<file path="src/rtl/ocp_pkg.sv">
`default_nettype none
// ============================================================================
// Module   : ocp_pkg
// Brief    : Shared OCP encodings (MCmd, SResp) and link FSM state encoding.
// Revision : 1.0 - initial release
// ============================================================================
package ocp_pkg;

  localparam logic [2:0] c_MCMD_IDLE = 3'b000;
  localparam logic [2:0] c_MCMD_WR   = 3'b001;
  localparam logic [2:0] c_MCMD_RD   = 3'b010;

  localparam logic [1:0] c_SRESP_NULL = 2'b00;
  localparam logic [1:0] c_SRESP_DVA  = 2'b01;
  localparam logic [1:0] c_SRESP_FAIL = 2'b10;
  localparam logic [1:0] c_SRESP_ERR  = 2'b11;

  typedef enum logic [1:0] {
    ST_IDLE = 2'd0,
    ST_CMD  = 2'd1,
    ST_RESP = 2'd2,
    ST_DONE = 2'd3
  } ocp_state_e;

endpackage
`default_nettype wire

</file>
<file path="src/rtl/ocp_master_fsm_if.sv">
`default_nettype none
// ============================================================================
// Module   : ocp_master_fsm_if
// Brief    : Local request/response port plus basic OCP link of the master.
// Revision : 1.0 - initial release
// ============================================================================
interface ocp_master_fsm_if #(
  parameter int ADDR_WIDTH = 32,
  parameter int DATA_WIDTH = 32
);
  logic                  req_valid;
  logic                  req_ready;
  logic                  req_write;
  logic [ADDR_WIDTH-1:0] req_addr;
  logic [DATA_WIDTH-1:0] req_wdata;
  logic                  rsp_valid;
  logic [DATA_WIDTH-1:0] rsp_rdata;
  logic                  rsp_err;
  logic                  rsp_timeout;
  logic [2:0]            MCmd;
  logic [ADDR_WIDTH-1:0] MAddr;
  logic [DATA_WIDTH-1:0] MData;
  logic                  SCmdAccept;
  logic [1:0]            SResp;
  logic [DATA_WIDTH-1:0] SData;

  modport master (
    input  req_valid, req_write, req_addr, req_wdata, SCmdAccept, SResp, SData,
    output req_ready, rsp_valid, rsp_rdata, rsp_err, rsp_timeout, MCmd, MAddr, MData
  );

  modport slave (
    output req_valid, req_write, req_addr, req_wdata, SCmdAccept, SResp, SData,
    input  req_ready, rsp_valid, rsp_rdata, rsp_err, rsp_timeout, MCmd, MAddr, MData
  );
endinterface
`default_nettype wire

</file>
<file path="src/rtl/ocp_timeout_ctr.sv">
`default_nettype none
// ============================================================================
// Module   : ocp_timeout_ctr
// Brief    : Saturating wait counter; expired when it reaches TIMEOUT_CYCLES-1.
// Revision : 1.0 - initial release
// ============================================================================
module ocp_timeout_ctr #(
  parameter int TIMEOUT_CYCLES = 256
) (
  input  logic clock,
  input  logic reset,
  input  logic clear,
  input  logic enable,
  output logic expired
);
  localparam int c_CW = $clog2(TIMEOUT_CYCLES);
  localparam logic [c_CW-1:0] c_LAST = c_CW'(TIMEOUT_CYCLES - 1);

  logic [c_CW-1:0] r_count;

  always_ff @(posedge clock or negedge reset) begin
    if (!reset) begin
      r_count <= '0;
    end else if (clear) begin
      r_count <= '0;
    end else if (enable && (r_count != c_LAST)) begin
      r_count <= r_count + 1'b1;
    end
  end

  assign expired = (r_count == c_LAST);
endmodule
`default_nettype wire

</file>
<file path="src/rtl/ocp_master_fsm.sv">
`default_nettype none
// ============================================================================
// Module   : ocp_master_fsm
// Brief    : Single-outstanding OCP master; OCP_MASTER_TIMEOUT_EN adds abort.
// Revision : 1.0 - initial release
// ============================================================================
module ocp_master_fsm
  import ocp_pkg::*;
#(
  parameter int ADDR_WIDTH     = 32,
  parameter int DATA_WIDTH     = 32,
  parameter int TIMEOUT_CYCLES = 256
) (
  input  logic               clock,
  input  logic               reset,
  ocp_master_fsm_if.master   bus
);
  ocp_state_e            r_state, w_state_nxt;
  logic                  r_write, w_write_nxt;
  logic                  r_req_ready, w_req_ready_nxt;
  logic                  r_rsp_valid, w_rsp_valid_nxt;
  logic [DATA_WIDTH-1:0] r_rsp_rdata, w_rsp_rdata_nxt;
  logic                  r_rsp_err, w_rsp_err_nxt;
  logic                  r_rsp_timeout, w_rsp_timeout_nxt;
  logic [2:0]            r_mcmd, w_mcmd_nxt;
  logic [ADDR_WIDTH-1:0] r_maddr, w_maddr_nxt;
  logic [DATA_WIDTH-1:0] r_mdata, w_mdata_nxt;
  logic                  w_expired;

  generate
    if (TIMEOUT_CYCLES < 2) begin : g_param_check
      $error("ocp_master_fsm: TIMEOUT_CYCLES must be at least 2");
    end
  endgenerate

`ifdef OCP_MASTER_TIMEOUT_EN
  logic w_ctr_clear, w_ctr_enable;
  // Holding clear through IDLE guarantees the count starts at zero in CMD.
  assign w_ctr_clear  = (r_state == ST_IDLE);
  assign w_ctr_enable = (r_state == ST_CMD) || (r_state == ST_RESP);

  ocp_timeout_ctr #(
    .TIMEOUT_CYCLES (TIMEOUT_CYCLES)
  ) u_timeout_ctr (
    .clock   (clock),
    .reset   (reset),
    .clear   (w_ctr_clear),
    .enable  (w_ctr_enable),
    .expired (w_expired)
  );
`else
  assign w_expired = 1'b0;
`endif

  always_ff @(posedge clock or negedge reset) begin
    if (!reset) begin
      r_state       <= ST_IDLE;
      r_write       <= 1'b0;
      r_req_ready   <= 1'b0;
      r_rsp_valid   <= 1'b0;
      r_rsp_rdata   <= '0;
      r_rsp_err     <= 1'b0;
      r_rsp_timeout <= 1'b0;
      r_mcmd        <= c_MCMD_IDLE;
      r_maddr       <= '0;
      r_mdata       <= '0;
    end else begin
      r_state       <= w_state_nxt;
      r_write       <= w_write_nxt;
      r_req_ready   <= w_req_ready_nxt;
      r_rsp_valid   <= w_rsp_valid_nxt;
      r_rsp_rdata   <= w_rsp_rdata_nxt;
      r_rsp_err     <= w_rsp_err_nxt;
      r_rsp_timeout <= w_rsp_timeout_nxt;
      r_mcmd        <= w_mcmd_nxt;
      r_maddr       <= w_maddr_nxt;
      r_mdata       <= w_mdata_nxt;
    end
  end

  always_comb begin
    w_state_nxt       = r_state;
    w_write_nxt       = r_write;
    w_rsp_rdata_nxt   = r_rsp_rdata;
    w_rsp_err_nxt     = r_rsp_err;
    w_rsp_timeout_nxt = r_rsp_timeout;
    w_mcmd_nxt        = r_mcmd;
    w_maddr_nxt       = r_maddr;
    w_mdata_nxt       = r_mdata;

    unique case (r_state)
      ST_IDLE: begin
        if (bus.req_valid && r_req_ready) begin
          w_state_nxt = ST_CMD;
          w_write_nxt = bus.req_write;
          w_mcmd_nxt  = bus.req_write ? c_MCMD_WR : c_MCMD_RD;
          w_maddr_nxt = bus.req_addr;
          w_mdata_nxt = bus.req_write ? bus.req_wdata : '0;
        end
      end
      ST_CMD: begin
        if (bus.SCmdAccept) begin
          w_mcmd_nxt  = c_MCMD_IDLE;
          w_maddr_nxt = '0;
          w_mdata_nxt = '0;
          // Response lines are only meaningful for reads.
          if (r_write) begin
            w_state_nxt       = ST_DONE;
            w_rsp_rdata_nxt   = '0;
            w_rsp_err_nxt     = 1'b0;
            w_rsp_timeout_nxt = 1'b0;
          end else if (bus.SResp != c_SRESP_NULL) begin
            w_state_nxt       = ST_DONE;
            w_rsp_rdata_nxt   = bus.SData;
            w_rsp_err_nxt     = (bus.SResp != c_SRESP_DVA);
            w_rsp_timeout_nxt = 1'b0;
          end else begin
            w_state_nxt = ST_RESP;
          end
        end else if (w_expired) begin
          w_state_nxt       = ST_DONE;
          w_mcmd_nxt        = c_MCMD_IDLE;
          w_maddr_nxt       = '0;
          w_mdata_nxt       = '0;
          w_rsp_rdata_nxt   = '0;
          w_rsp_err_nxt     = 1'b1;
          w_rsp_timeout_nxt = 1'b1;
        end
      end
      ST_RESP: begin
        if (bus.SResp != c_SRESP_NULL) begin
          w_state_nxt       = ST_DONE;
          w_rsp_rdata_nxt   = bus.SData;
          w_rsp_err_nxt     = (bus.SResp != c_SRESP_DVA);
          w_rsp_timeout_nxt = 1'b0;
        end else if (w_expired) begin
          w_state_nxt       = ST_DONE;
          w_rsp_rdata_nxt   = '0;
          w_rsp_err_nxt     = 1'b1;
          w_rsp_timeout_nxt = 1'b1;
        end
      end
      ST_DONE: begin
        w_state_nxt = ST_IDLE;
      end
      default: begin
        w_state_nxt = ST_IDLE;
      end
    endcase

    // Registered view of the next state keeps both flags glitch-free.
    w_rsp_valid_nxt = (w_state_nxt == ST_DONE);
    w_req_ready_nxt = (w_state_nxt == ST_IDLE);
  end

  assign bus.req_ready   = r_req_ready;
  assign bus.rsp_valid   = r_rsp_valid;
  assign bus.rsp_rdata   = r_rsp_rdata;
  assign bus.rsp_err     = r_rsp_err;
  assign bus.rsp_timeout = r_rsp_timeout;
  assign bus.MCmd        = r_mcmd;
  assign bus.MAddr       = r_maddr;
  assign bus.MData       = r_mdata;
endmodule
`default_nettype wire

</file>
<file path="src/flat_wrapper.sv">
// flat-port wrapper written by rule: the top's interface ports become plain ports
module ocp_master_fsm_flat import ocp_pkg::*;
#(
  parameter int ADDR_WIDTH     = 32,
  parameter int DATA_WIDTH     = 32,
  parameter int TIMEOUT_CYCLES = 256
)
  (clock, reset, bus_req_valid, bus_req_write, bus_req_addr, bus_req_wdata, bus_SCmdAccept, bus_SResp, bus_SData, bus_req_ready, bus_rsp_valid, bus_rsp_rdata, bus_rsp_err, bus_rsp_timeout, bus_MCmd, bus_MAddr, bus_MData);
  ocp_master_fsm_if #(.ADDR_WIDTH(ADDR_WIDTH), .DATA_WIDTH(DATA_WIDTH)) bus_i ();
  input  logic clock;
  input  logic reset;
  input wire logic [$bits(bus_i.req_valid)-1:0] bus_req_valid;
  input wire logic [$bits(bus_i.req_write)-1:0] bus_req_write;
  input wire logic [$bits(bus_i.req_addr)-1:0] bus_req_addr;
  input wire logic [$bits(bus_i.req_wdata)-1:0] bus_req_wdata;
  input wire logic [$bits(bus_i.SCmdAccept)-1:0] bus_SCmdAccept;
  input wire logic [$bits(bus_i.SResp)-1:0] bus_SResp;
  input wire logic [$bits(bus_i.SData)-1:0] bus_SData;
  output wire logic [$bits(bus_i.req_ready)-1:0] bus_req_ready;
  output wire logic [$bits(bus_i.rsp_valid)-1:0] bus_rsp_valid;
  output wire logic [$bits(bus_i.rsp_rdata)-1:0] bus_rsp_rdata;
  output wire logic [$bits(bus_i.rsp_err)-1:0] bus_rsp_err;
  output wire logic [$bits(bus_i.rsp_timeout)-1:0] bus_rsp_timeout;
  output wire logic [$bits(bus_i.MCmd)-1:0] bus_MCmd;
  output wire logic [$bits(bus_i.MAddr)-1:0] bus_MAddr;
  output wire logic [$bits(bus_i.MData)-1:0] bus_MData;
  assign bus_i.req_valid = bus_req_valid;
  assign bus_i.req_write = bus_req_write;
  assign bus_i.req_addr = bus_req_addr;
  assign bus_i.req_wdata = bus_req_wdata;
  assign bus_i.SCmdAccept = bus_SCmdAccept;
  assign bus_i.SResp = bus_SResp;
  assign bus_i.SData = bus_SData;
  assign bus_req_ready = bus_i.req_ready;
  assign bus_rsp_valid = bus_i.rsp_valid;
  assign bus_rsp_rdata = bus_i.rsp_rdata;
  assign bus_rsp_err = bus_i.rsp_err;
  assign bus_rsp_timeout = bus_i.rsp_timeout;
  assign bus_MCmd = bus_i.MCmd;
  assign bus_MAddr = bus_i.MAddr;
  assign bus_MData = bus_i.MData;
  ocp_master_fsm #(.ADDR_WIDTH(ADDR_WIDTH), .DATA_WIDTH(DATA_WIDTH), .TIMEOUT_CYCLES(TIMEOUT_CYCLES)) u_core (.clock(clock), .reset(reset), .bus(bus_i));
endmodule
</file>
<file path="config.mk">
export PLATFORM = ihp-sg13g2
export DESIGN_NAME = ocp_master_fsm_flat
export DESIGN_NICKNAME = d
export VERILOG_FILES = /design/src/rtl/ocp_pkg.sv /design/src/rtl/ocp_master_fsm_if.sv /design/src/rtl/ocp_timeout_ctr.sv /design/src/rtl/ocp_master_fsm.sv /design/src/flat_wrapper.sv
export SDC_FILE = /design/constraint.sdc
export NUM_CORES = 1
export LEC_CHECK = 0
export BUFFER_PORTS_ARGS = -buffer_cell sg13g2_buf_2
export CAP_MARGIN = 20
export CORE_ASPECT_RATIO = 1.4
export CORE_UTILIZATION = 46
export DETAILED_ROUTE_END_ITERATION = 7
export PLACE_DENSITY = 0.76
export SYNTH_ARGS = -nofsm -noshare
export SYNTH_HDL_FRONTEND = slang
export SYNTH_SLANG_ARGS = --single-unit
</file>
<file path="constraint.sdc">
create_clock -name clock -period 1.4 [get_ports clock]
set_input_delay 0.14 -clock clock [delete_from_list [all_inputs] [get_ports clock]]
set_output_delay 0.14 -clock clock [all_outputs]
set_load 0.05 [all_outputs]
</file>
# [Word-level counts from Yosys, hierarchy flattened]
# Index checks and enable logic that the tools add are counted.
[word_totals] elab_cells=54 reg_bits=106 output_inout_bits=103
[op_classes] n_reduce_logical=9 n_mux=28 n_eq_ne=7
[ops] operator="$mux 32" count=7
[ops] operator="$pmux 32 s2" count=3
[ops] operator="$mux 2" count=5
[ops] operator="$pmux 2 s4" count=1
[ops] operator="$mux 1" count=7
[ops] operator="$eq 2x2->1 const B" count=3
[ops] operator="$mux 3" count=2
[ops] operator="$pmux 3 s2" count=1
[ops] operator="$reduce_bool 2->1" count=3
[ops] operator="$logic_not 2->1" count=2
[ops] operator="$ne 2x1->1 const B" count=2
[ops] operator="$pmux 1 s2" count=2
[ops] operator="$reduce_and 2->1" count=2
[ops] operator="$reduce_and 3->1" count=1
[ops] operator="$eq 2x1->1 const B" count=1
[ops] operator="$ne 2x2->1 const B" count=1
[ops] operator="$logic_and 1x1->1" count=1

# [Depth between registers and ports, before layout]
# Gate-level depths: netlist of the first run.
[logic_depth] ltp_word=6 ltp_mapped=7 ltp_nobuf=4

# [Least setup slack after synthesis of the first run]
# Ideal clock, no wire load.
[synth_timing] path_type="register to register" from="reg u_core.r_req_ready, in the netlist u_core.bus.req_ready" to="reg u_core.r_mdata[0], in the netlist u_core.bus.MData[0]" slack_ns=0.361 stages_incl_launch_ff=7 t_arrival_ns=0.912 path_cell_list="dfrbpq_1 > and2_1 > and2_1 > buf_4 > nand2_2 > buf_4 > o21ai_1"
[synth_between] elab_chain_cells=3
[synth_rtl] item="from (decl)" line="ocp_master_fsm.sv:20" source="logic r_req_ready, w_req_ready_nxt;"
[synth_rtl] item="from (signal assigned)" line="ocp_master_fsm.sv:70" source="r_req_ready <= w_req_ready_nxt;"
[synth_rtl] item="$logic_and 1x1->1" line="ocp_master_fsm.sv:93" source="if (bus.req_valid && r_req_ready) begin"
[synth_rtl] item="$ne 2x1->1 (no line)"
[synth_rtl] item="$reduce_and 3->1 (no line)"
[synth_rtl] item="to (signal assigned)" line="ocp_master_fsm.sv:77" source="r_mdata <= w_mdata_nxt;"
[synth_rtl] item="to (decl)" line="ocp_master_fsm.sv:27" source="logic [DATA_WIDTH-1:0] r_mdata, w_mdata_nxt;"
# No other way between the ends.
# A chain may end at the register's enable or synchronous reset.

# [Worst setup path after layout of the first run]
[layout_timing] from="reg u_core.r_state[0]" to="reg u_core.r_mdata[14], in the netlist u_core.bus.MData[14]"
[layout_between] elab_chain_cells=3
[layout_rtl] item="from (decl)" line="ocp_master_fsm.sv:18" source="ocp_state_e r_state, w_state_nxt;"
[layout_rtl] item="from (signal assigned)" line="ocp_master_fsm.sv:68" source="r_state <= w_state_nxt;"
[layout_rtl] item="$eq 2x1->1 / $logic_not 2->1 (equally long branches)" line="ocp_master_fsm.sv:91" source="unique case (r_state)"
[layout_rtl] item="$ne 2x2->1 (no line), or another cell as far along"
[layout_rtl] item="$reduce_and 3->1 (no line)"
# Parallel ways exist; a longest one is shown, timed or not.

==> results list, run 1 <==
- Number of vias per cell: about 5.3
* Cell chain of the critical path: nor2b_1 -> a22oi_1 -> buf_8 -> buf_1 -> buf_8 -> nand2_1 -> o21ai_1
- Result of the run: finished, violations left
- Storage cell area: 0.005144 sq mm
* Kind of launch point of the worst setup path: flip-flop
* Part of the Yosys area used for sequential elements: 0.6488
- Counting buffers and inverters, the worst setup path is 7 cells deep.
* Data required time of the critical path: 1560 ps
* Post-synthesis share of cell area spent on xor and xnor gates: 0
- In the global route stage, overall resource usage came out at 0.08786.
- The floorplan step set the die height to ~190 um.
- Unrepaired setup endpoints after global routing: false
- Across all hold checks on the routed design, the worst slack comes to around 20 ps.
* X dimension of the die: ~150 um
* Delay of the slowest critical-path stage: approximately 230 ps
- Of the post-synthesis cell area, the part taken by muxes is 0.
* Final global-route overflow total: 0
* Number of top-level pins: approximately 200
* Layout cell share with drive strength beyond 1: 0.3440
- Entering global routing, the biggest net connects 17 pins.
- Antenna violations before repair: 0
- Of the total synthesized cell area, the portion taken by AND, OR, NAND and NOR gates is 0.1170.
* Top library cells by usage in the layout, fill and taps aside: buf_2, dfrbpq_1, inv_1
- On the critical path, the stage with the largest delay is an instance of dfrbpq_1.
* Number of max-fanout violations in the final report: 1
* Critical path's most frequent cell: buf_8
- Post-CTS resize count: 0
- Number of storage elements in the synthesis netlist: between 100 and 150
- The layout has roughly 830 filler cells.
* Number of distinct library cells after synthesis: 25
- Number of detailed-routing iterations run before antenna repair: 4
* Largest fanout of any net on the critical path: 8
- Total power draw: between 10 and 15 mW
- Post-detailed-route DRC marker count: 0
- Violated checks: fanout limit
- The worst setup path is captured at a flip-flop.
- The number of nets in the synthesized netlist is approximately 530.
- Worst setup path class: flip-flop to flip-flop
* Final worst-path setup slack: between 200 and 250 ps
- Yosys warns: 1
- Cell type group with the largest total delay on the critical path: buffers and inverters
- Setup violations remaining at the end of the flow were counted as 0.
- Launch point of the worst hold path: bus_req_write
- IO buf count: 204
- Relative to the synthesized area, the layout overhead comes to 35.68%.
* Post-CTS Setup Repair Bufs: 0
- Core Box Area: between 0.015 and 0.02 sq mm
- The number of antenna diodes in the final layout is 0.
* H-tree Lvls: 4
* Setup WS pre-CTS: 211.3 ps
- First-pass GRT wire length: between 20 and 30 mm
- The number of global-route vias before repair was around 3,900.
- For this run, the top clock speed supported by timing is between 800 and 900 MHz.
* Metal4 routed WL: approximately 230 um
- In this run the power density over the cells is 1209 mW/mm^2.
- Shortest period the worst path allows: roughly 1200 ps
- Once placement finished, the instance area stood at 0.009970 sq mm.
- Commonest non-fill, non-tap cell in the layout: buf_2
- The tree is rooted in a buf_8.
- The multi-input combinational cells in the finished layout cover a total of between 0.002 and 0.0025 sq mm.
- Detail Route Metal3 WL: approximately 7.8 mm
- The count of endpoints failing hold in the final timing report came to 0.
- Violation count after the first detailed-route iteration: between 100 and 150
* TritonCTS buffer count: 17
* Worst-case clock buffer depth: 2
* Final nets: approximately 800
- Dominant combinational cell family by area after synthesis: compound AO/OA/AOI/OAI gates
- Via count: ~3,700
- In the finished design, the share of the clock period the worst path needs comes to 0.8410.
- Slew HR: 0.9059
- # clock sinks: between 100 and 150
- Sum of negative setup slack: 0 ps
- Cell row count: 40
- Slew at the pin closest to its max-slew limit: approximately 240 ps
- Starting Density: 0.4750
* Max Transition Viols Final: 0
* Clock tree from TritonCTS: done
- The finished cells cover between 0.01 and 0.015 sq mm.
* CP Data Arrival Time: ~1300 ps
* Synthesized instance count: between 400 and 500
- Between clock sinks in the finished design, the worst skew comes to around 2.3 ps.
- The floorplan step defined a die boundary enclosing 0.02778 sq mm.
- Each instance of the synthesized netlist takes up on average ~19 sq um.
- Antenna-violating nets left: 0
- The share of the synthesized area in compound gates (AO/OA/AOI/OAI) is 0.1449.
* Max capacitance violation total: 0
- Count of cells along the worst register-to-register path: 7
* Hold Crit Depth: 2
* Sum of net half-perimeters after detailed placement: 14.94 mm
- Routed length on Metal2: 9.921 mm
- The congestion estimate from routability-driven global placement came to roughly 0.57.
* Post-detailed-routing wire length: 17.97 mm
- The analysis attributes to cell leakage a power of roughly 450 nW.
- Tap Count: 0
- Buffers inserted to repair hold after CTS numbered 0.
* Synthesized area: 0.007929 sq mm
* Mean routed wirelength per cell: approximately 26 um
- The later pin in the worst-skew pair is clocked with a latency of approximately 290 ps.
* Worst path bufs/invs: 3
- Beginning of the worst register-to-register path: u_core.r_state[0]
* Classification of the worst-slack hold path: primary input to flip-flop
- Across the VDD grid, the largest voltage drop is 9917 uV.
- Clock transition at the registers of the reported paths: around 30 ps
* Launching instance or port of the critical path: u_core.r_state[0]
flip-flops by register name, indices dropped and copies added (netlist names):
register	cells
u_core.bus.rsp_valid	1
u_core.bus.rsp_rdata	32
u_core.bus.rsp_timeout	1
u_core.bus.req_ready	1
u_core.bus.MCmd	2
u_core.bus.MAddr	32
u_core.bus.rsp_err	1
u_core.bus.MData	32
u_core.r_state	2
u_core.r_write	1
cells by family after synthesis:
logic type / after synthesis
simple gates: 122
compound gates: 105
flops: 105
buf+inv: 93
other cells: 1
layout make-up:
class	count	share of cell area
Sequential cell	105	0.4782
Clock inverter	7	0.003542
Timing Repair Buffer	262	0.2209
Inverter	67	0.03390
Tie cell	1	0.0006746
Clock buffer	17	0.06966
Multi-Input combinational cell	227	0.1931
routing by layer:
metal,vias to the layer above,GRT usage,share of wire
Metal1,1960,-,-
Metal2,1651,0.2268,0.55
Metal3,54,0.1357,0.43
Metal4,0,0,0.013
Metal5,-,0,0
report_power, final:
part,total (mW),switching [mW],internal [mW]
clock,2.58,0.855,1.72
combinational,4.33,2.97,1.36
sequential,6.10,0.406,5.69
total,13.0,4.24,8.77
synthesized netlist by cell type, drive strengths merged:
cell type | number | share of area
nand3b | 1 | 0.0016
a21oi | 3 | 0.0048
nor3 | 3 | 0.0034
buf | 26 | 0.042
a21o | 33 | 0.053
nand3 | 1 | 0.0011
or2 | 1 | 0.0011
tielo | 1 | 0.00092
inv | 67 | 0.046
nor2b | 4 | 0.0050
and2 | 3 | 0.0034
nor2 | 35 | 0.032
nand2 | 72 | 0.066
a221oi | 1 | 0.0018
o21ai | 34 | 0.039
dfrbpq | 105 | 0.65
nand2b | 2 | 0.0023
a22oi | 34 | 0.047
stage by stage:
step                  util  std cells
finish              0.6445        686
global route        0.6445        686
CTS                 0.6445        686
detailed placement  0.5973        662
global placement    0.5973        662
floorplan                -        426
final timing paths:
check	to	slack, ps
max in group asynchronous	u_core.bus.MData[15]	840
worst min register to register	u_core.bus.rsp_timeout	280
worst min-delay path	u_core.bus.MCmd[1]	20
worst max register to register	u_core.bus.MData[14]	220
min in group asynchronous	u_core.bus.rsp_valid	100
worst max-delay path	u_core.bus.MData[14]	220
No activity file was read; power rests on OpenSTA's default activity.
==> run 2, diff against run 1 <==
--- a/config.mk
+++ b/config.mk
@@ -8,7 +8,7 @@
 export BUFFER_PORTS_ARGS = -buffer_cell sg13g2_buf_2
 export CAP_MARGIN = 20
 export CORE_ASPECT_RATIO = 1.4
-export CORE_UTILIZATION = 46
+export CORE_UTILIZATION = 44
 export DETAILED_ROUTE_END_ITERATION = 7
 export PLACE_DENSITY = 0.76
 export SYNTH_ARGS = -nofsm -noshare
==> constraint.sdc (replaced) <==
create_clock -name clock -period 1 [get_ports clock]
set_input_delay 0.1 -clock clock [delete_from_list [all_inputs] [get_ports clock]]
set_output_delay 0.1 -clock clock [all_outputs]
set_load 0.05 [all_outputs]
==> results list, run 2 (synthesized netlist as in run 1, its figures left out) <==
- The run finished, with violations left.
* Violated checks: fanout limit, setup timing
* Antenna violations before repair: 0
* Number of top-level pins: between 200 and 250
- Commonest non-fill, non-tap cell in the layout: buf_2
- Internal: approximately 13 mW
- IO buf count: between 200 and 250
* Total power draw: 19.28 mW
* Final worst-path setup slack: -5.222 ps
- Of the total power, registers draw 0.444.
- From synthesis to final layout, the design area changed by 57.62%.
* Data required time of the critical path: 1150 ps
* Setup Skew: around 5.3 ps
* Worst-case clock buffer depth: 2
- For this design the ratio of total power to cell area is roughly 1500 mW/mm^2.
- Of the total power, combinational logic draws 0.363.
- Final global-route overflow total: 0
* Unrepaired setup endpoints after global routing: true
- X dimension of the die: ~150 um
- # clock sinks: roughly 110
- The number of antenna diodes in the final layout is 0.
- Maximum vdd drop: about 21,000 uV
* Number of detailed-routing iterations run before antenna repair: 4
- The routed design has around 21 mm of wire.
- Using the TritonRoute via totals, the vias-per-cell ratio works out to roughly 5.3.
- Sum of negative setup slack: -7.258 ps
- H-tree Lvls: 4
- Of all nets on the critical path, the largest fanout is 8.
- Slowest cell on the critical path: dfrbpq_2
* First-pass GRT wire length: 30.41 mm
- Post-route fraction of the period consumed by the critical path: 1.005
- Measured against its own limit, the worst slew margin works out to 0.9070.
- The setup path with the least slack is of type flip-flop to flip-flop.
* R2R setup slack: -5 ps
- Max Transition Viols Final: 0
- Psw: 6.224 mW
- The routed design could run at a clock period as short as just over 1000 ps.
- Clock transition at the registers of the reported paths: about 30 ps
- Final nets: 881
- The tightest min-delay check is of the primary input to flip-flop type.
- Cell leakage power: around 440 nW
- Core Box Area: 0.01748 sq mm
- Of the total power, the share spent switching nets is 0.3229.
- Layout cell share with drive strength beyond 1: 0.3540
* Max capacitance violation total: 0
- The final route contains about 4,200 vias.
- The floorplan step set the die height to roughly 190 um.
- Dividing the detail-routed wire length by the instance count gives 26.31 um.
* Violation count after the first detailed-route iteration: ~260
* Largest net degree at the start of global routing: 17
- TritonCTS buffer count: 17
- Vias in the first global route: approximately 4,300
- Once layout is complete, the cells apart from fillers number between 700 and 800.
* Clock Tree Root: buf_8
* Final Wtd Congestion: between 0.5 and 0.6
* Clock latency on the worst-skew pair: roughly 290 ps
- Sum of net half-perimeters after detailed placement: around 15 mm
- For this run, design rule violations remaining after detail routing come to 0.
- The initial utilization of the core area, before any placement, comes to 0.4536.
- The floorplan step defined a die boundary enclosing ~0.029 sq mm.
- TritonCTS built the clock tree.
* Kind of launch point of the worst setup path: flip-flop
* Number of max-fanout violations in the final report: 1
- Cell type group with the largest total delay on the critical path: buffers and inverters
- The number of placed instances, taps included, is ~670.
- The share of total power dissipated in the clock network is 0.193.
- Delay of the slowest critical-path stage: ~200 ps
- The count of endpoints failing hold in the final timing report is 0.
* Peak clock frequency supported by timing: 994.8 MHz
* Tap Count: 0
- The library cells used most frequently in the layout, excluding fill and tap cells, are buf_2, dfrbpq_1, inv_1.
* CP Data Arrival Time: around 1200 ps
- Worst path bufs/invs: 2
* Cell chain of the critical path: nor2b_2 -> a22oi_1 -> buf_4 -> buf_8 -> nand2_1 -> o21ai_1
* Overall Global Routing Usage: 0.09557
- Setup violation total in the final timing report: 2
- On the final layout, the worst hold slack is around 25 ps.
- Cell row count: a little over 40
- CP Capture Type: flip-flop
- Slew at the pin closest to its max-slew limit: ~230 ps
- Antenna-violating nets left: 0
-- run 2: changes by cell type in the layout (fill, tap and decap cells not counted), moves of 3 or more --
| cell | change |
|---|---|
| buf_1 | +7 |
| buf_2 | +9 |
| buf_4 | +8 |
| buf_8 | +14 |
| dfrbpq_1 | -3 |
| dfrbpq_2 | +3 |
| dlygate4sd3_1 | +66 |
| nand2_1 | -3 |
| nand2_2 | +3 |
-- run 2: layout make-up --
class,instances,area (sq um)
inverters,67,364.7
repair buffers,359,4021
clock buffers,25,807.4
tie cells,1,7.258
multi-input cells,227,2110
fillers,747,4984
flip-flops and latches,105,5149
clock inverters,7,38.10
-- run 2: worst register-to-register path, delay by kind of cell (launching register included) --
family | cells | stage delay (ps)
buf+inv | 2 | 260
compound gates | 2 | 230
flops | 1 | 200
simple gates | 2 | 170
-- run 2: stage by stage --
step / utilization / worst slack, ps / cell area (sq um)
6_report: 0.7149 / -5.222 / 12500
5_1_grt: 0.7149 / -74.87 / 12500
4_1_cts: 0.6957 / -20.24 / 12160
3_5_place_dp: 0.5830 / -32.71 / 10190
3_3_place_gp: 0.5821 / 17.02 / 10180
2_1_floorplan: - / 42.90 / 7931
-- run 2: power groups by stage --
stage	sequential [mW]	clock, mW	combinational, mW
floorplan	10.9	0	1.75
global placement	8.54	0	6.15
detailed placement	8.57	0	6.28
CTS	8.53	3.80	6.53
global route	8.66	3.95	7.39
finish	8.56	3.72	7.00
-- run 2: timing repair --
item,4_1_cts,5_1_grt
gates cloned,0,0
hold endpoints to repair,65,1
gates resized for setup,6,32
hold buffers,65,1
setup buffers,4,17
setup endpoints to repair,66,82
pin swaps,0,11
-- run 2: path summary, 6_finish.rpt --
kind | from | endpoint | cells past startpoint
min in group asynchronous | reset | u_core.bus.rsp_rdata[29] | 1
setup / recovery | u_core.r_state[0] | u_core.bus.MData[19] | 6
hold reg to reg | u_core.bus.rsp_timeout | u_core.bus.rsp_timeout | 1
max in group asynchronous | reset | u_core.bus.MData[1] | 4
hold / removal | bus_req_addr[14] | u_core.bus.MAddr[14] | 3
setup reg to reg | u_core.r_state[0] | u_core.bus.MData[19] | 6
-- run 2: layer usage --
layer	global-route usage	wire length, um	vias up
Metal4	0.003689	986	0
Metal1	-	-	2173
Metal5	0	0	-
Metal2	0.2586	11520	1921
Metal3	0.1350	8312	108
==> run 3, diff against run 2 <==
--- a/config.mk
+++ b/config.mk
@@ -5,12 +5,12 @@
 export SDC_FILE = /design/constraint.sdc
 export NUM_CORES = 1
 export LEC_CHECK = 0
-export BUFFER_PORTS_ARGS = -buffer_cell sg13g2_buf_2
 export CAP_MARGIN = 20
 export CORE_ASPECT_RATIO = 1.4
-export CORE_UTILIZATION = 44
+export CORE_UTILIZATION = 46
 export DETAILED_ROUTE_END_ITERATION = 7
-export PLACE_DENSITY = 0.76
+export DONT_BUFFER_PORTS = 1
+export PLACE_DENSITY = 0.65
 export SYNTH_ARGS = -nofsm -noshare
 export SYNTH_HDL_FRONTEND = slang
 export SYNTH_SLANG_ARGS = --single-unit
==> results list, run 3 (synthesized netlist as in run 1, its figures left out) <==
- Result of the run: finished, violations left
- Violated checks: hold timing, fanout limit
- In this run the worst setup path begins at u_core.r_state[0].
* Final-layout worst hold slack: -58.29 ps
* Vertical extent of the die: roughly 190 um
* Post-route fraction of the period consumed by the critical path: 0.9722
* Number of max-fanout violations in the final report: 2
* Commonest non-fill, non-tap cell in the layout: buf_1
- Antenna violations before repair: 0
* Synth-to-layout area growth: 45.03%
- Setup violation total in the final timing report: 0
- Clock Tree Root: buf_8
- Headroom to the max-slew limit came out at 0.8915.
- Number of top-level pins: around 200
* Slew at the pin closest to its max-slew limit: 272.1 ps
- Summing all flip-flop and latch instances after layout gives approximately 0.0052 sq mm.
- The filler cells instantiated in the layout total approximately 700.
* Internal: roughly 12 mW
- Number of detailed-routing iterations run before antenna repair: 4
* Clock tree from TritonCTS: done
* IO buf count: 0
* Starting Density: 0.4750
- STA classifies the critical path endpoint as a flip-flop.
- The share of total power dissipated in the clock network is 0.196.
- Full die area: roughly 0.028 sq mm
- The HPWL after detailed placement is roughly 14 mm.
- Of the total power, registers draw 0.476.
* Tap Count: 0
- In this run the critical register-to-register path is launched from u_core.r_state[0].
* Global routing usage on Metal2: 0.2732
- Worst setup path class: flip-flop to flip-flop
- TritonCTS buffer count: 17
- Summing over every cut layer, the via total after detailed routing is 3,907.
* Peak clock frequency supported by timing: 1029 MHz
- Design area: between 0.01 and 0.015 sq mm
* Mean routed wirelength per cell: 29.77 um
- Part of the power in combinational logic: 0.327
- Post-detailed-route DRC marker count: 0
- In the routed layout, each cell is associated on average with a via count of 5.737.
- Psw: between 6 and 7 mW
- For this run, global-route usage on Metal3 was measured as 0.1331.
- Core Box Area: approximately 0.017 sq mm
- Power density relative to cell area: ~1600 mW/mm^2
- Data required time of the critical path: 1180 ps
- Global routing Metal4 resource utilization: 0.003164
- The count of endpoints failing hold in the final timing report is 70.
- The net count of the finished layout is slightly below 800.
- Maximum vdd drop: 17,700 uV
- Classification of the worst-slack hold path: primary input to asynchronous set/reset pin
- Violation count after the first detailed-route iteration: 209
- The worst setup path is launched from a flip-flop.
- In this run the number of H-tree levels came out at 4.
- The clock drives around 110 sinks.
- The routed design could run at a clock period as short as 972.2 ps.
- Fraction of power spent switching nets: 0.3284
- Top library cells by usage in the layout, fill and taps aside: buf_1, dlygate4sd3_1, dfrbpq_1
- Overall Global Routing Usage: 0.09783
* Area post-placement: a little under 0.009 sq mm
- Summed over all layers, the global routing overflow is 0.
* Area used by multi-input combinational logic: around 0.0021 sq mm
- The first global-routing pass estimated between 30 and 40 mm of wire.
- Across the run, the number of max-cap violations was 0.
- The initialized floorplan defines 40 standard-cell rows.
- Busiest metal layer after global routing: Metal2
- Largest fanout of any net on the critical path: 5
* Final Wtd Congestion: 0.5685
* Max Transition Viols Final: 0
- Antenna diode instance count: 0
- X dimension of the die: ~150 um
* Post-detailed-routing wire length: slightly above 20 mm
* Setup Skew: 7.275 ps
* CP Data Arrival Time: 1150 ps
* Vias in the first global route: roughly 4,000
* Largest net degree at the start of global routing: roughly 110
- Of the cells placed in the final design, the portion with a size suffix greater than 1 is 0.09104.
* Cell leakage power: roughly 440 nW
- The clock reaches the later pin of the worst-skew pair after around 300 ps.
* Clock transition at the registers of the reported paths: 30 ps
- Measured on the finished design, the core utilization comes to 0.6889.
- The clock passes through at most 2 buffers.
- In this run the remaining antenna-violating nets after routing total 0.
==> run 3: metrics by stage <==
| stage | instances | setup slack [ps] | hold slack (ps) | total power [mW] | TNS (ps) |
|---|---|---|---|---|---|
| final | 681 | 27.79 | -58.29 | 18.42 | 0 |
| after global routing | 681 | -16.91 | 3.537 | 19.13 | -63.14 |
| after detailed placement | 545 | -38.67 | 197.9 | 14.32 | -236.7 |
| after global placement | 545 | 3.294 | 187.3 | 14.17 | 0 |
| after CTS | 669 | 1.345 | -77.67 | 18.23 | 0 |
| after floorplan | 426 | 42.90 | 181.4 | 12.69 | 0 |
==> run 3: metal layers <==
metal	routed length [um]	share of wire	vias to the layer above
Metal1	-	-	1955
Metal5	0	0	-
Metal4	683	0.034	0
Metal3	7882	0.39	102
Metal2	11700	0.58	1850
==> run 3: repair_timing <==
action / CTS / global route
gates resized for setup: 4 / 19
endpoints found under the hold margin: 152 / 35
endpoints found under the setup margin: 21 / 64
hold buffers: 100 / 3
setup buffers: 0 / 9
pin swaps: 0 / 6
==> run 3: worst max-delay path, stage by stage (launching register included) <==
cell and delay, ps:
dfrbpq_2 200, nor2b_2 90, a22oi_1 100, buf_4 130, buf_1 100, buf_2 110
a22oi_1 70, inv_1 50
==> run 3: power by group through the flow <==
stage	Clock [mW]	Sequential (mW)	Combinational, mW
3_5_place_dp	0	8.77	5.55
3_3_place_gp	0	8.73	5.44
2_1_floorplan	0	10.9	1.75
6_report	3.62	8.77	6.03
5_1_grt	3.82	8.89	6.42
4_1_cts	3.69	8.73	5.81
==> run 3: worst paths after layout <==
| path | end | slack (ps) | depth (start not counted) |
|---|---|---|---|
| max in group asynchronous | u_core.bus.MData[25] | 670 | 1 |
| min reg2reg | u_core.bus.MData[28] | 280 | 2 |
| max reg2reg | u_core.bus.MAddr[24] | 30 | 7 |
| max | u_core.bus.MAddr[24] | 30 | 7 |
| min | u_core.bus.MData[24] | -60 | 0 |
| min in group clock | u_core.r_state[1] | 10 | 3 |
==> run 3: area by class of cell <==
cell class,count,area share
tie cells,1,0.0006311
flip-flops and latches,105,0.4479
inverters,67,0.03171
repair buffers,257,0.2690
clock buffers,17,0.06516
clock inverters,7,0.003313
multi-input cells,227,0.1822
